`src/rtl/fifo_pkg.sv`:
```
// Shared FIFO constants and the pointer-width helper used by the single-clock
// and dual-clock FIFOs.
package fifo_pkg;

    localparam int FIFO_MODE_STD  = 0;
    localparam int FIFO_MODE_FWFT = 1;

    localparam int DEF_WIDTH = 8;
    localparam int DEF_DEPTH = 16;

    // One extra bit beyond the address distinguishes full from empty.
    function automatic int ptr_width(input int depth);
        return $clog2(depth) + 1;
    endfunction

endpackage

```
`src/rtl/sync_fifo_param_if.sv`:
```
// Producer/consumer bundle of sync_fifo_param: the master drives requests,
// the slave (the FIFO) returns data, occupancy and status.
interface sync_fifo_param_if
    import fifo_pkg::*;
#(
    parameter int WIDTH = DEF_WIDTH,
    parameter int DEPTH = DEF_DEPTH
);
    localparam int CW = ptr_width(DEPTH);

    logic             flush;
    logic             wr_en;
    logic [WIDTH-1:0] data_in;
    logic             rd_en;
    logic [WIDTH-1:0] data_out;
    logic             full;
    logic             empty;
    logic             almost_full;
    logic             almost_empty;
    logic [CW-1:0]    count;
    logic             overflow;
    logic             underflow;

    modport master (
        output flush, wr_en, data_in, rd_en,
        input  data_out, full, empty, almost_full, almost_empty,
               count, overflow, underflow
    );

    modport slave (
        input  flush, wr_en, data_in, rd_en,
        output data_out, full, empty, almost_full, almost_empty,
               count, overflow, underflow
    );

endinterface

```
`src/rtl/fifo_mem_dp.sv`:
```
// FIFO storage: one synchronous write port and one combinational read port,
// so the parent can present the head word without a read cycle.
module fifo_mem_dp #(
    parameter int WIDTH = 8,
    parameter int DEPTH = 16,
    parameter int AW    = $clog2(DEPTH)
) (
    input  logic             clk,
    input  logic             i_we,
    input  logic [AW-1:0]    i_waddr,
    input  logic [WIDTH-1:0] i_wdata,
    input  logic [AW-1:0]    i_raddr,
    output logic [WIDTH-1:0] o_rdata
);

    logic [WIDTH-1:0] r_mem [DEPTH];

    always_ff @(posedge clk) begin
        if (i_we) begin
            r_mem[i_waddr] <= i_wdata;
        end
    end

    assign o_rdata = r_mem[i_raddr];

endmodule

```
`src/rtl/sync_fifo_param.sv`:
```
// Single-clock FIFO with exact occupancy, programmable almost flags, sticky
// overflow/underflow, synchronous flush and standard or FWFT read mode.
module sync_fifo_param
    import fifo_pkg::*;
#(
    parameter int WIDTH    = DEF_WIDTH,
    parameter int DEPTH    = DEF_DEPTH,
    parameter int AF_LEVEL = DEPTH - 2,
    parameter int AE_LEVEL = 2,
    parameter int FWFT     = FIFO_MODE_STD
) (
    input  logic             clk,
    input  logic             reset,
    sync_fifo_param_if.slave bus
);

    localparam int PW = ptr_width(DEPTH);
    localparam int AW = PW - 1;

    logic [PW-1:0]    r_wr_ptr, r_rd_ptr, r_count;
    logic [PW-1:0]    w_wr_ptr_next, w_rd_ptr_next, w_count_next;
    logic             r_full, r_empty, r_almost_full, r_almost_empty;
    logic             r_overflow, r_underflow;
    logic [WIDTH-1:0] r_data;
    logic [WIDTH-1:0] w_head;
    logic             w_wr_acc, w_rd_acc;

    // Acceptance uses the registered flags, so a simultaneous read never
    // frees room for a write in the same cycle (and vice versa).
    assign w_wr_acc = bus.wr_en && !r_full  && !bus.flush;
    assign w_rd_acc = bus.rd_en && !r_empty && !bus.flush;

    always_comb begin
        w_wr_ptr_next = r_wr_ptr;
        w_rd_ptr_next = r_rd_ptr;
        if (bus.flush) begin
            w_wr_ptr_next = '0;
            w_rd_ptr_next = '0;
        end else begin
            if (w_wr_acc) w_wr_ptr_next = r_wr_ptr + PW'(1);
            if (w_rd_acc) w_rd_ptr_next = r_rd_ptr + PW'(1);
        end
        w_count_next = w_wr_ptr_next - w_rd_ptr_next;
    end

    always_ff @(posedge clk or posedge reset) begin
        if (reset) begin
            r_wr_ptr       <= '0;
            r_rd_ptr       <= '0;
            r_count        <= '0;
            r_full         <= 1'b0;
            r_empty        <= 1'b1;
            r_almost_full  <= 1'b0;
            r_almost_empty <= 1'b1;
        end else begin
            r_wr_ptr       <= w_wr_ptr_next;
            r_rd_ptr       <= w_rd_ptr_next;
            r_count        <= w_count_next;
            r_full         <= (w_count_next == PW'(DEPTH));
            r_empty        <= (w_count_next == '0);
            r_almost_full  <= (w_count_next >= PW'(AF_LEVEL));
            r_almost_empty <= (w_count_next <= PW'(AE_LEVEL));
        end
    end

    always_ff @(posedge clk or posedge reset) begin
        if (reset) begin
            r_overflow  <= 1'b0;
            r_underflow <= 1'b0;
        end else if (bus.flush) begin
            r_overflow  <= 1'b0;
            r_underflow <= 1'b0;
        end else begin
            if (bus.wr_en && r_full)  r_overflow  <= 1'b1;
            if (bus.rd_en && r_empty) r_underflow <= 1'b1;
        end
    end

    // Holds the most recently popped word; flush leaves it untouched.
    always_ff @(posedge clk or posedge reset) begin
        if (reset) begin
            r_data <= '0;
        end else if (w_rd_acc) begin
            r_data <= w_head;
        end
    end

    fifo_mem_dp #(
        .WIDTH (WIDTH),
        .DEPTH (DEPTH),
        .AW    (AW)
    ) u_mem (
        .clk     (clk),
        .i_we    (w_wr_acc),
        .i_waddr (r_wr_ptr[AW-1:0]),
        .i_wdata (bus.data_in),
        .i_raddr (r_rd_ptr[AW-1:0]),
        .o_rdata (w_head)
    );

    generate
        if (FWFT == FIFO_MODE_FWFT) begin : g_fwft
            assign bus.data_out = r_empty ? r_data : w_head;
        end else begin : g_std
            assign bus.data_out = r_data;
        end
    endgenerate

    assign bus.count        = r_count;
    assign bus.full         = r_full;
    assign bus.empty        = r_empty;
    assign bus.almost_full  = r_almost_full;
    assign bus.almost_empty = r_almost_empty;
    assign bus.overflow     = r_overflow;
    assign bus.underflow    = r_underflow;

endmodule

```
`src/flat_wrapper.sv`:
```
// flat-port wrapper written by rule: the top's interface ports become plain ports
module sync_fifo_param_flat import fifo_pkg::*;
#(
    parameter int WIDTH    = DEF_WIDTH,
    parameter int DEPTH    = DEF_DEPTH,
    parameter int AF_LEVEL = DEPTH - 2,
    parameter int AE_LEVEL = 2,
    parameter int FWFT     = FIFO_MODE_STD
)
  (clk, reset, bus_flush, bus_wr_en, bus_data_in, bus_rd_en, bus_data_out, bus_full, bus_empty, bus_almost_full, bus_almost_empty, bus_count, bus_overflow, bus_underflow);
  sync_fifo_param_if #(.WIDTH(WIDTH), .DEPTH(DEPTH)) bus_i ();
  input  logic clk;
  input  logic reset;
  input wire logic [$bits(bus_i.flush)-1:0] bus_flush;
  input wire logic [$bits(bus_i.wr_en)-1:0] bus_wr_en;
  input wire logic [$bits(bus_i.data_in)-1:0] bus_data_in;
  input wire logic [$bits(bus_i.rd_en)-1:0] bus_rd_en;
  output wire logic [$bits(bus_i.data_out)-1:0] bus_data_out;
  output wire logic [$bits(bus_i.full)-1:0] bus_full;
  output wire logic [$bits(bus_i.empty)-1:0] bus_empty;
  output wire logic [$bits(bus_i.almost_full)-1:0] bus_almost_full;
  output wire logic [$bits(bus_i.almost_empty)-1:0] bus_almost_empty;
  output wire logic [$bits(bus_i.count)-1:0] bus_count;
  output wire logic [$bits(bus_i.overflow)-1:0] bus_overflow;
  output wire logic [$bits(bus_i.underflow)-1:0] bus_underflow;
  assign bus_i.flush = bus_flush;
  assign bus_i.wr_en = bus_wr_en;
  assign bus_i.data_in = bus_data_in;
  assign bus_i.rd_en = bus_rd_en;
  assign bus_data_out = bus_i.data_out;
  assign bus_full = bus_i.full;
  assign bus_empty = bus_i.empty;
  assign bus_almost_full = bus_i.almost_full;
  assign bus_almost_empty = bus_i.almost_empty;
  assign bus_count = bus_i.count;
  assign bus_overflow = bus_i.overflow;
  assign bus_underflow = bus_i.underflow;
  sync_fifo_param #(.WIDTH(WIDTH), .DEPTH(DEPTH), .AF_LEVEL(AF_LEVEL), .AE_LEVEL(AE_LEVEL), .FWFT(FWFT)) u_core (.clk(clk), .reset(reset), .bus(bus_i));
endmodule
```
`config.mk`:
```
export PLATFORM = ihp-sg13g2
export DESIGN_NAME = sync_fifo_param_flat
export DESIGN_NICKNAME = d
export VERILOG_FILES = /design/src/rtl/fifo_pkg.sv /design/src/rtl/sync_fifo_param_if.sv /design/src/rtl/fifo_mem_dp.sv /design/src/rtl/sync_fifo_param.sv /design/src/flat_wrapper.sv
export SDC_FILE = /design/constraint.sdc
export NUM_CORES = 1
export LEC_CHECK = 0
export BUFFER_PORTS_ARGS = -buffer_cell sg13g2_buf_1
export CORE_MARGIN = 20
export CORE_UTILIZATION = 30
export CTS_CLUSTER_DIAMETER = 100
export DETAILED_ROUTE_END_ITERATION = 10
export PLACE_DENSITY = 0.52
export SLEW_MARGIN = 20
export SYNTH_ARGS = -nofsm -noshare
export SYNTH_HDL_FRONTEND = slang
export SYNTH_SLANG_ARGS = --single-unit
```
`constraint.sdc`:
```
create_clock -name clk -period 1.9 [get_ports clk]
set_clock_uncertainty 0.15 [all_clocks]
set_input_delay 0 -clock clk [delete_from_list [all_inputs] [get_ports clk]]
set_output_delay 0 -clock clk [all_outputs]
set_load 0.01 [all_outputs]
```
==> qor.csv, run 1 <==
metric,value,unit
largest net degree at the start of global routing,17,
Vias,4548,
Worst Hold Path Cells,3,
Post-Place Cells,701,
IO Pins,32,
Setup Total Neg Slack,0,ns
vias per cell,5.91,
number of routed nets with antenna violations,0,
"Largest stage delay, worst path",0.24,ns
Fillers,2664,
root buffer cell,buf_8,
slowest cell on the critical path,and4_2,
Max Fclk,555,MHz
Global Route Metal4 Usage,0,%
gr ovfl total,0,
HPWL after detailed placement,17500,um
min cycle time layout,1.80,ns
layout net count,781,
CP Cell Sequence,"or2_1, mux2_2, inv_8, a21o_1, o21ai_1, buf_1, a21o_1, o21ai_1, and4_2, inv_2, or3_1",
"Max FO, Critical Path",6,
fraction of layout cells with a size suffix above 1,8.45,%
first-pass GRT wire length,36400,um
failing checks,fanout limit,
"Most Used Layer, Global Route",Metal2,
H-tree depth,5,
Worst-Skew Late Latency,0.37,ns
Leak Pwr,1840,nW
status,"finished, violations left",
register bit total from synthesis,157,
drt drc,0,
Pwr Total,10.2,mW
TritonCTS buffer count,49,
max-fanout violation count,1,
initial antenna violation count,0,
TAP cells,0,
most frequent cells in the layout,"dfrbpq_1, mux2_1, tiehi",
Metal2 usage,11.9,%
"Cell Area, Synth",13600,um2
critical path arrival,1.91,ns
TritonCTS clock tree,done,
Critical Path RT,2.01,ns
Ys Warns,1,
Final Cycle Share,94.8,%
"commonest non-fill, non-tap cell in the layout",dfrbpq_1,
Clock transition at path regs,0.03,ns
Metal3 usage,8.42,%
Buf/Inv on CP,3,
Crit path max-delay family,simple AND/OR/NAND/NOR gates,
Placement Setup Slack,0.112,ns
WS Path Type,reg2reg,
vias in the first global route,5101,
Netlist cell types,36,
Worst Reg2Reg Path Length in Cells,11,
IO Port Bufs,31,
"Hold Violations, Final",0,
initial core utilization,30.7,%
final WL,23300,um
"Seq/Total Area, Yosys",56.6,%
Final Slew Violations,0,
crit end category,register,
"Core Util, Final",37.4,%
Slew @ Worst Pin,0.435,ns
synthesis-to-finish area growth,21.5,%
die height,253,um
min-delay worst type,in2reg,
Std-Cell Rows,55,
drt wl/cell,30.2,um
Final WS setup,0.0992,ns
DIE AREA,63900,um2
Die X,253,um
RSZ-0062 raised after global routing,yes,
GR Util All Layers,5.00,%
Avg Synthesized Cell Area,25.5,um2
Pwr per Cell Area,617,nW/um2
slew margin rel.,82.6,%
number of cells on the critical path,11,
MaxCap Viol Count,0,
maximum clock path buffer count,3,
CP startpoint kind,register,
placer congestion estimate,0.485,
diodes inserted,0,
clock sinks,157,
DR iter-0 viols,129,
# setup viols final,0,
Final Non-Filler Cells,769,
Mapped Cells,534,
peak supply drop,5.48,mV
core footprint,44200,um2
DRT Pass-1 Iters,4,
==> metrics by stage <==
step                instance area, um2  hold WS [ns]
floorplan                        14500       -0.0316
global placement                 14700        0.0576
detailed placement               14700        0.0595
CTS                              16500        0.0309
global route                     16500        0.0381
finish                           16500        0.0515
==> synthesized netlist by cell type <==
cell / instances / area [um2]
buf_8: 3 / 70.8
inv_2: 1 / 7.26
tiehi: 1 / 7.26
nand2_2: 1 / 10.9
mux4_1: 40 / 1520
inv_8: 1 / 18.1
mux2_2: 1 / 20.0
nand3b_1: 6 / 76.2
xnor2_1: 14 / 203
nand2_1: 9 / 65.3
nand3_1: 6 / 54.4
nor4_1: 2 / 21.8
a21oi_1: 9 / 81.6
nand4_1: 2 / 21.8
o21ai_1: 10 / 90.7
nand2b_1: 12 / 109
nor2b_2: 1 / 12.7
and3_1: 2 / 25.4
a22oi_1: 1 / 10.8
or3_1: 1 / 12.7
or2_1: 3 / 27.2
mux2_1: 138 / 2500
buf_1: 46 / 334
nor2b_1: 4 / 36.3
nor2_1: 27 / 196
a221oi_1: 2 / 29.0
xor2_1: 2 / 29.0
and2_1: 4 / 36.3
buf_2: 3 / 27.2
a21o_1: 3 / 38.1
inv_1: 8 / 43.5
or4_1: 1 / 14.5
buf_4: 3 / 43.5
and4_2: 1 / 16.3
nor3_1: 9 / 81.6
dfrbpq_1: 157 / 7690
==> what timing repair did <==
action / 4_1_cts / 5_1_grt
endpoints found under the setup margin: 0 / 3
endpoints found under the hold margin: 81 / 0
gates resized for setup: 0 / 4
setup buffers: 0 / 2
hold buffers: 14 / 0
==> state kept, by name, summed over array words and instances, names as in the netlist <==
register                 count
u_core.r_wr_ptr              5
u_core.bus.almost_empty      1
u_core.r_rd_ptr              5
u_core.bus.count             5
u_core.u_mem.r_mem         128
u_core.bus.data_out          8
u_core.bus.empty             1
u_core.bus.full              1
u_core.bus.underflow         1
u_core.bus.overflow          1
u_core.bus.almost_full       1
==> power breakdown <==
| part | total [mW] | internal, mW | switching, mW |
|---|---|---|---|
| registers | 5.31 | 5.15 | 0.156 |
| clock network | 3.61 | 2.50 | 1.11 |
| logic | 1.27 | 0.695 | 0.573 |
| total | 10.2 | 8.35 | 1.84 |
==> area by class of cell <==
| class | count | area [um2] | share of cell area (%) |
|---|---|---|---|
| inverter | 10 | 68.9 | 0.417 |
| sequential | 157 | 7690 | 46.6 |
| clock inverter | 3 | 16.3 | 0.0989 |
| timing repair buffer | 111 | 943 | 5.71 |
| tie | 128 | 929 | 5.62 |
| clock buffer | 49 | 1500 | 9.11 |
| multi-input combinational | 311 | 5370 | 32.5 |
==> per-layer routing <==
layer	wire [um]	part of all wire, %
Metal5	0	0
Metal4	183	0.79
Metal3	11100	48
Metal2	12000	52
==> kinds of logic after synthesis <==
family / synth area share, %
buf+inv: 4.00
simple gates: 6.02
xor+xnor: 1.71
compound gates: 1.84
mux: 29.8
flops: 56.6
other cells: 0.0534
==> worst register-to-register path: cells and delay by family, from the launching register on <==
family,cells,stage delay [ns]
muxes,1,0.21
and+or+nand+nor,3,0.51
DFF,1,0.22
buffers and inverters,3,0.18
AOI/OAI and AO/OA,4,0.42
==> final timing paths <==
| kind | slack [ns] | startpoint | end |
|---|---|---|---|
| setup / recovery | 0.1 | u_core.r_wr_ptr[0] | u_core.bus.empty |
| hold / removal | 0.05 | bus_data_in[7] | u_core.u_mem.r_mem[8][7] |
| setup reg to reg | 0.1 | u_core.r_wr_ptr[0] | u_core.bus.empty |
| hold reg to reg | 0.16 | u_core.bus.data_out[4] | u_core.bus.data_out[4] |
| max in group asynchronous | 0.90 | reset | u_core.r_wr_ptr[4] |
| min in group asynchronous | 0.24 | reset | u_core.bus.data_out[4] |
Note: power is estimated with default switching activity, not from simulation.
==> inputs of run 2 (changes only) <==
CORE_UTILIZATION = 55   (was 30)
PLACE_DENSITY = 0.81   (was 0.52)
==> qor.csv, run 2 (same netlist as run 1, synthesis figures left out) <==
metric,value,unit,change
status,"finished, violations left",,unchanged
failing checks,fanout limit,,unchanged
crit end category,register,,unchanged
Worst Hold Path Cells,3,,unchanged
# setup viols final,0,,unchanged
first-pass GRT wire length,34400,um,"was 36,400 um"
IO Pins,32,,unchanged
diodes inserted,0,,unchanged
max reg flops,128,,unchanged
synthesis-to-finish area growth,21.5,%,about the same
IO Port Bufs,31,,unchanged
Vias,4691,,"was 4,548"
Final Cell Area,16500,um2,about the same
initial core utilization,57.3,%,was 30.7%
DRT Pass-1 Iters,4,,unchanged
TritonCTS buffer count,49,,unchanged
Final Slew Violations,0,,unchanged
TritonCTS clock tree,done,,unchanged
DIE AREA,38900,um2,"was 63,900 um2"
Metal4 WL,573,um,was 183 um
drt drc,0,,unchanged
CP startpoint kind,register,,unchanged
slew margin rel.,83.3,%,was 82.6%
Final WS setup,0.0730,ns,was 0.0992 ns
Placement Setup Slack,0.0854,ns,was 0.112 ns
min cycle time layout,1.83,ns,was 1.80 ns
Slew @ Worst Pin,0.420,ns,was 0.435 ns
initial antenna violation count,0,,unchanged
number of routed nets with antenna violations,0,,unchanged
vias per cell,6.12,,was 5.91
Placed Area,14700,um2,about the same
Leak Pwr,580,nW,was 1840 nW
DR iter-0 viols,286,,was 129
Largest Register,u_core.u_mem.r_mem,,unchanged
die height,197,um,was 253 um
"commonest non-fill, non-tap cell in the layout",dfrbpq_1,,unchanged
peak supply drop,6.54,mV,was 5.48 mV
min-delay worst type,in2reg,,unchanged
Std-Cell Rows,40,,was 55
max-fanout violation count,1,,unchanged
Worst-Skew Late Latency,0.37,ns,about the same
fraction of layout cells with a size suffix above 1,9.26,%,was 8.45%
"Max FO, Critical Path",6,,unchanged
gr ovfl total,0,,unchanged
MaxCap Viol Count,0,,unchanged
vias in the first global route,4980,,"was 5,101"
root buffer cell,buf_8,,unchanged
Pwr per Cell Area,616,nW/um2,was 617 nW/um2
top sig layer,Metal4,,unchanged
placer congestion estimate,0.504,,was 0.485
"Hold Violations, Final",0,,unchanged
largest net degree at the start of global routing,17,,unchanged
layout net count,779,,was 781
WS Path Type,reg2reg,,unchanged
Metal3 WL,9880,um,"was 11,100 um"
Clock transition at path regs,0.03,ns,about the same
H-tree depth,5,,unchanged
most frequent cells in the layout,"dfrbpq_1, mux2_1, tiehi",,unchanged
Max Fclk,547,MHz,was 555 MHz
Post-Place Cells,693,,was 701
Setup Total Neg Slack,0,ns,unchanged
Critical Path RT,2.00,ns,was 2.01 ns
Die X,197,um,was 253 um
DRT Metal2 WL,11600,um,"was 12,000 um"
TAP cells,0,,unchanged
reg2reg setup slack,0.07,ns,was 0.1 ns
maximum clock path buffer count,3,,unchanged
GR Util All Layers,7.69,%,was 5.00%
final WL,22100,um,"was 23,300 um"
drt wl/cell,28.8,um,was 30.2 um
HPWL after detailed placement,16100,um,"was 17,500 um"
Final Cycle Share,96.2,%,was 94.8%
critical path arrival,1.93,ns,was 1.91 ns
Worst Reg2Reg Path Length in Cells,10,,was 11
clock sinks,157,,unchanged
Final Non-Filler Cells,767,,was 769
core footprint,23700,um2,"was 44,200 um2"
[run 2: changes by cell type in the layout (fill, tap and decap cells not counted), sizes merged]
cell / previous run / this run
dlygate4sd3: 14 / 13
buf: 146 / 145
[run 2: path summary, 6_finish.rpt]
check,startpoint,endpoint
max reg2reg,u_core.bus.full,u_core.bus.empty
min,bus_data_in[6],u_core.u_mem.r_mem[8][6]
min reg2reg,u_core.bus.underflow,u_core.bus.underflow
min in group asynchronous,reset,u_core.r_rd_ptr[0]
max in group asynchronous,reset,u_core.bus.overflow
max,u_core.bus.full,u_core.bus.empty
[run 2: what timing repair did]
| action | in CTS | in global routing |
|---|---|---|
| setup endpoints to repair | 0 | 3 |
| hold endpoints to repair | 99 | 0 |
| setup buffers | 0 | 9 |
| hold buffers | 13 | 0 |
| resized for setup | 0 | 8 |
[run 2: final cells by class]
class                           instances  area (um2)
Sequential cell                       157        7690
Clock buffer                           49        1500
Tie cell                              128         929
Clock inverter                          3        16.3
Inverter                               10        68.9
Multi-Input combinational cell        311        5370
Fill cell                             963        7220
Timing Repair Buffer                  109         927
[run 2: critical path, stage by stage (launching register included)]
cell      delay (ns)
dfrbpq_1        0.23
nor2b_2         0.06
mux2_2          0.21
inv_8           0.05
a21o_1          0.12
o21ai_1         0.19
a21oi_1         0.18
o21ai_1         0.12
and4_2          0.23
inv_2           0.04
or3_1           0.14
[run 2: layer usage]
metal,global-route usage (%),vias up
Metal5,0,-
Metal4,0,0
Metal3,12.4,118
Metal2,19.1,2151
Metal1,-,2422
[run 2: power by group]
group	total (mW)	internal, mW	switching [mW]
clock network	3.59	2.50	1.09
registers	5.33	5.16	0.171
logic	1.24	0.696	0.546
[run 2: per-stage QoR]
stage	total power, mW	util, %	hold WS [ns]
2_1_floorplan	6.24	-	-0.0316
3_3_place_gp	6.51	61.9	0.0533
3_5_place_dp	6.56	61.9	0.0532
4_1_cts	10.2	69.2	0.0288
5_1_grt	10.5	69.6	0.0369
6_report	10.2	69.6	0.0435
==> inputs of run 3 (changes only) <==
clock period = 2.15 ns   (was 1.9 ns; I/O delays follow)
==> qor.csv, run 3 (same netlist as run 1, synthesis figures left out) <==
metric,value,unit,change
min cycle time layout,1.92,ns,was 1.83 ns
WS Path Type,reg2reg,,unchanged
CP startpoint kind,register,,unchanged
MaxCap Viol Count,0,,unchanged
largest net degree at the start of global routing,17,,unchanged
Slew @ Worst Pin,0.471,ns,was 0.420 ns
initial core utilization,57.3,%,unchanged
Clock transition at path regs,0.02,ns,was 0.03 ns
Largest Register,u_core.u_mem.r_mem,,unchanged
hold_ws,0.0557,ns,was 0.0435 ns
Post-CTS Repair Setup Buffers,0,,unchanged
most frequent cells in the layout,"dfrbpq_1, mux2_1, tiehi",,unchanged
Final Non-Filler Cells,753,,was 767
slew margin rel.,81.2,%,was 83.3%
RSZ-0062 raised after global routing,no,,
FF+latch area,7690,um2,about the same
TAP cells,0,,unchanged
Vias,4609,,"was 4,691"
core footprint,23700,um2,unchanged
TritonCTS clock tree,done,,unchanged
H-tree depth,5,,unchanged
Worst-Skew Late Latency,0.37,ns,about the same
IO Port Bufs,31,,unchanged
placer congestion estimate,0.502,,was 0.504
"Hold Violations, Final",0,,unchanged
IO Pins,32,,unchanged
min-delay worst type,in2reg,,unchanged
maximum clock path buffer count,3,,unchanged
vias in the first global route,5097,,"was 4,980"
Final Cycle Share,89.5,%,was 96.2%
Die X,197,um,unchanged
die height,197,um,unchanged
Pwr per Cell Area,548,nW/um2,was 616 nW/um2
first-pass GRT wire length,34900,um,"was 34,400 um"
max-fanout violation count,1,,unchanged
Std-Cell Rows,40,,unchanged
gr ovfl total,0,,unchanged
DIE AREA,38900,um2,unchanged
Critical Path RT,2.21,ns,was 2.00 ns
Final Slew Violations,0,,unchanged
peak supply drop,4.20,mV,was 6.54 mV
Fillers,986,,was 963
# setup viols final,0,,unchanged
multi-input logic area,5350,um2,was 5370 um2
Pwr Total,8.97,mW,was 10.2 mW
drt drc,0,,unchanged
root buffer cell,buf_8,,unchanged
initial antenna violation count,0,,unchanged
synthesis-to-finish area growth,20.4,%,was 21.5%
Placement Setup Slack,0.284,ns,was 0.0854 ns
failing checks,fanout limit,,unchanged
critical path arrival,1.98,ns,was 1.93 ns
layout net count,765,,was 779
GR Util All Layers,7.82,%,was 7.69%
Post-Place Cells,688,,was 693
Setup Total Neg Slack,0,ns,unchanged
crit end category,register,,unchanged
number of routed nets with antenna violations,0,,unchanged
fraction of layout cells with a size suffix above 1,7.57,%,was 9.26%
DRT Pass-1 Iters,4,,unchanged
Leak Pwr,585,nW,was 580 nW
"Max FO, Critical Path",7,,was 6
TritonCTS buffer count,49,,unchanged
Final WS setup,0.226,ns,was 0.0730 ns
HPWL after detailed placement,16000,um,"was 16,100 um"
max reg flops,128,,unchanged
"commonest non-fill, non-tap cell in the layout",dfrbpq_1,,unchanged
clock sinks,157,,unchanged
vias per cell,6.12,,about the same
diodes inserted,0,,unchanged
final WL,21900,um,"was 22,100 um"
status,"finished, violations left",,unchanged
drt wl/cell,29.1,um,was 28.8 um
cts repair resizes,0,,unchanged
Max Fclk,520,MHz,was 547 MHz
DR iter-0 viols,238,,was 286
[run 3: final cells by class]
type / instances / area share [%]
clock buffers: 49 / 9.19
clock inverters: 3 / 0.0998
inverters: 10 / 0.421
multi-input cells: 311 / 32.7
flip-flops and latches: 157 / 47.0
tie cells: 128 / 5.68
repair buffers: 95 / 4.95
[run 3: worst max-delay path: stages, from the launching register on]
cell and delay [ns]:
dfrbpq_1 0.21, nor2b_2 0.15, mux2_2 0.24, inv_8 0.05, a21o_1 0.12, o21ai_1 0.16
and2_1 0.17, xnor2_1 0.16, a221oi_1 0.16, nor3_1 0.19
[run 3: final timing paths]
path	start	to	slack [ns]	depth (start not counted)
worst max-delay path	u_core.bus.full	u_core.bus.full	0.23	9
worst min-delay path	bus_data_in[0]	u_core.u_mem.r_mem[8][0]	0.06	3
worst max register to register	u_core.bus.full	u_core.bus.full	0.23	9
worst min register to register	u_core.bus.underflow	u_core.bus.underflow	0.15	2
max in group asynchronous	reset	u_core.r_wr_ptr[3]	1.22	5
min in group asynchronous	reset	u_core.bus.data_out[3]	0.08	3
[run 3: power breakdown]
part / switching [mW] / total [mW] / internal [mW]
Combinational: 0.484 / 1.09 / 0.601
Sequential: 0.148 / 4.70 / 4.56
Clock: 0.970 / 3.18 / 2.21
Total: 1.60 / 8.97 / 7.37
[run 3: stage by stage]
step	utilization, %	area (um2)
6_report	69.0	16400
5_1_grt	69.0	16400
4_1_cts	69.0	16400
3_5_place_dp	61.7	14600
3_3_place_gp	61.7	14600
2_1_floorplan	-	14500
[run 3: metal layers]
metal   vias up  wire (um)  part of all wire (%)  global-route usage, %
Metal1     2396          -                     -                      -
Metal2     2140      11400                    52                   19.1
Metal3       73      10200                    46                   12.8
Metal4        0        320                   1.5                      0
Metal5        -          0                     0                      0
[run 3: timing repair]
| action | 4_1_cts | 5_1_grt |
|---|---|---|
| endpoints found under the setup margin | 0 | 0 |
| hold buffers | 13 | 0 |
| endpoints found under the hold margin | 98 | 0 |
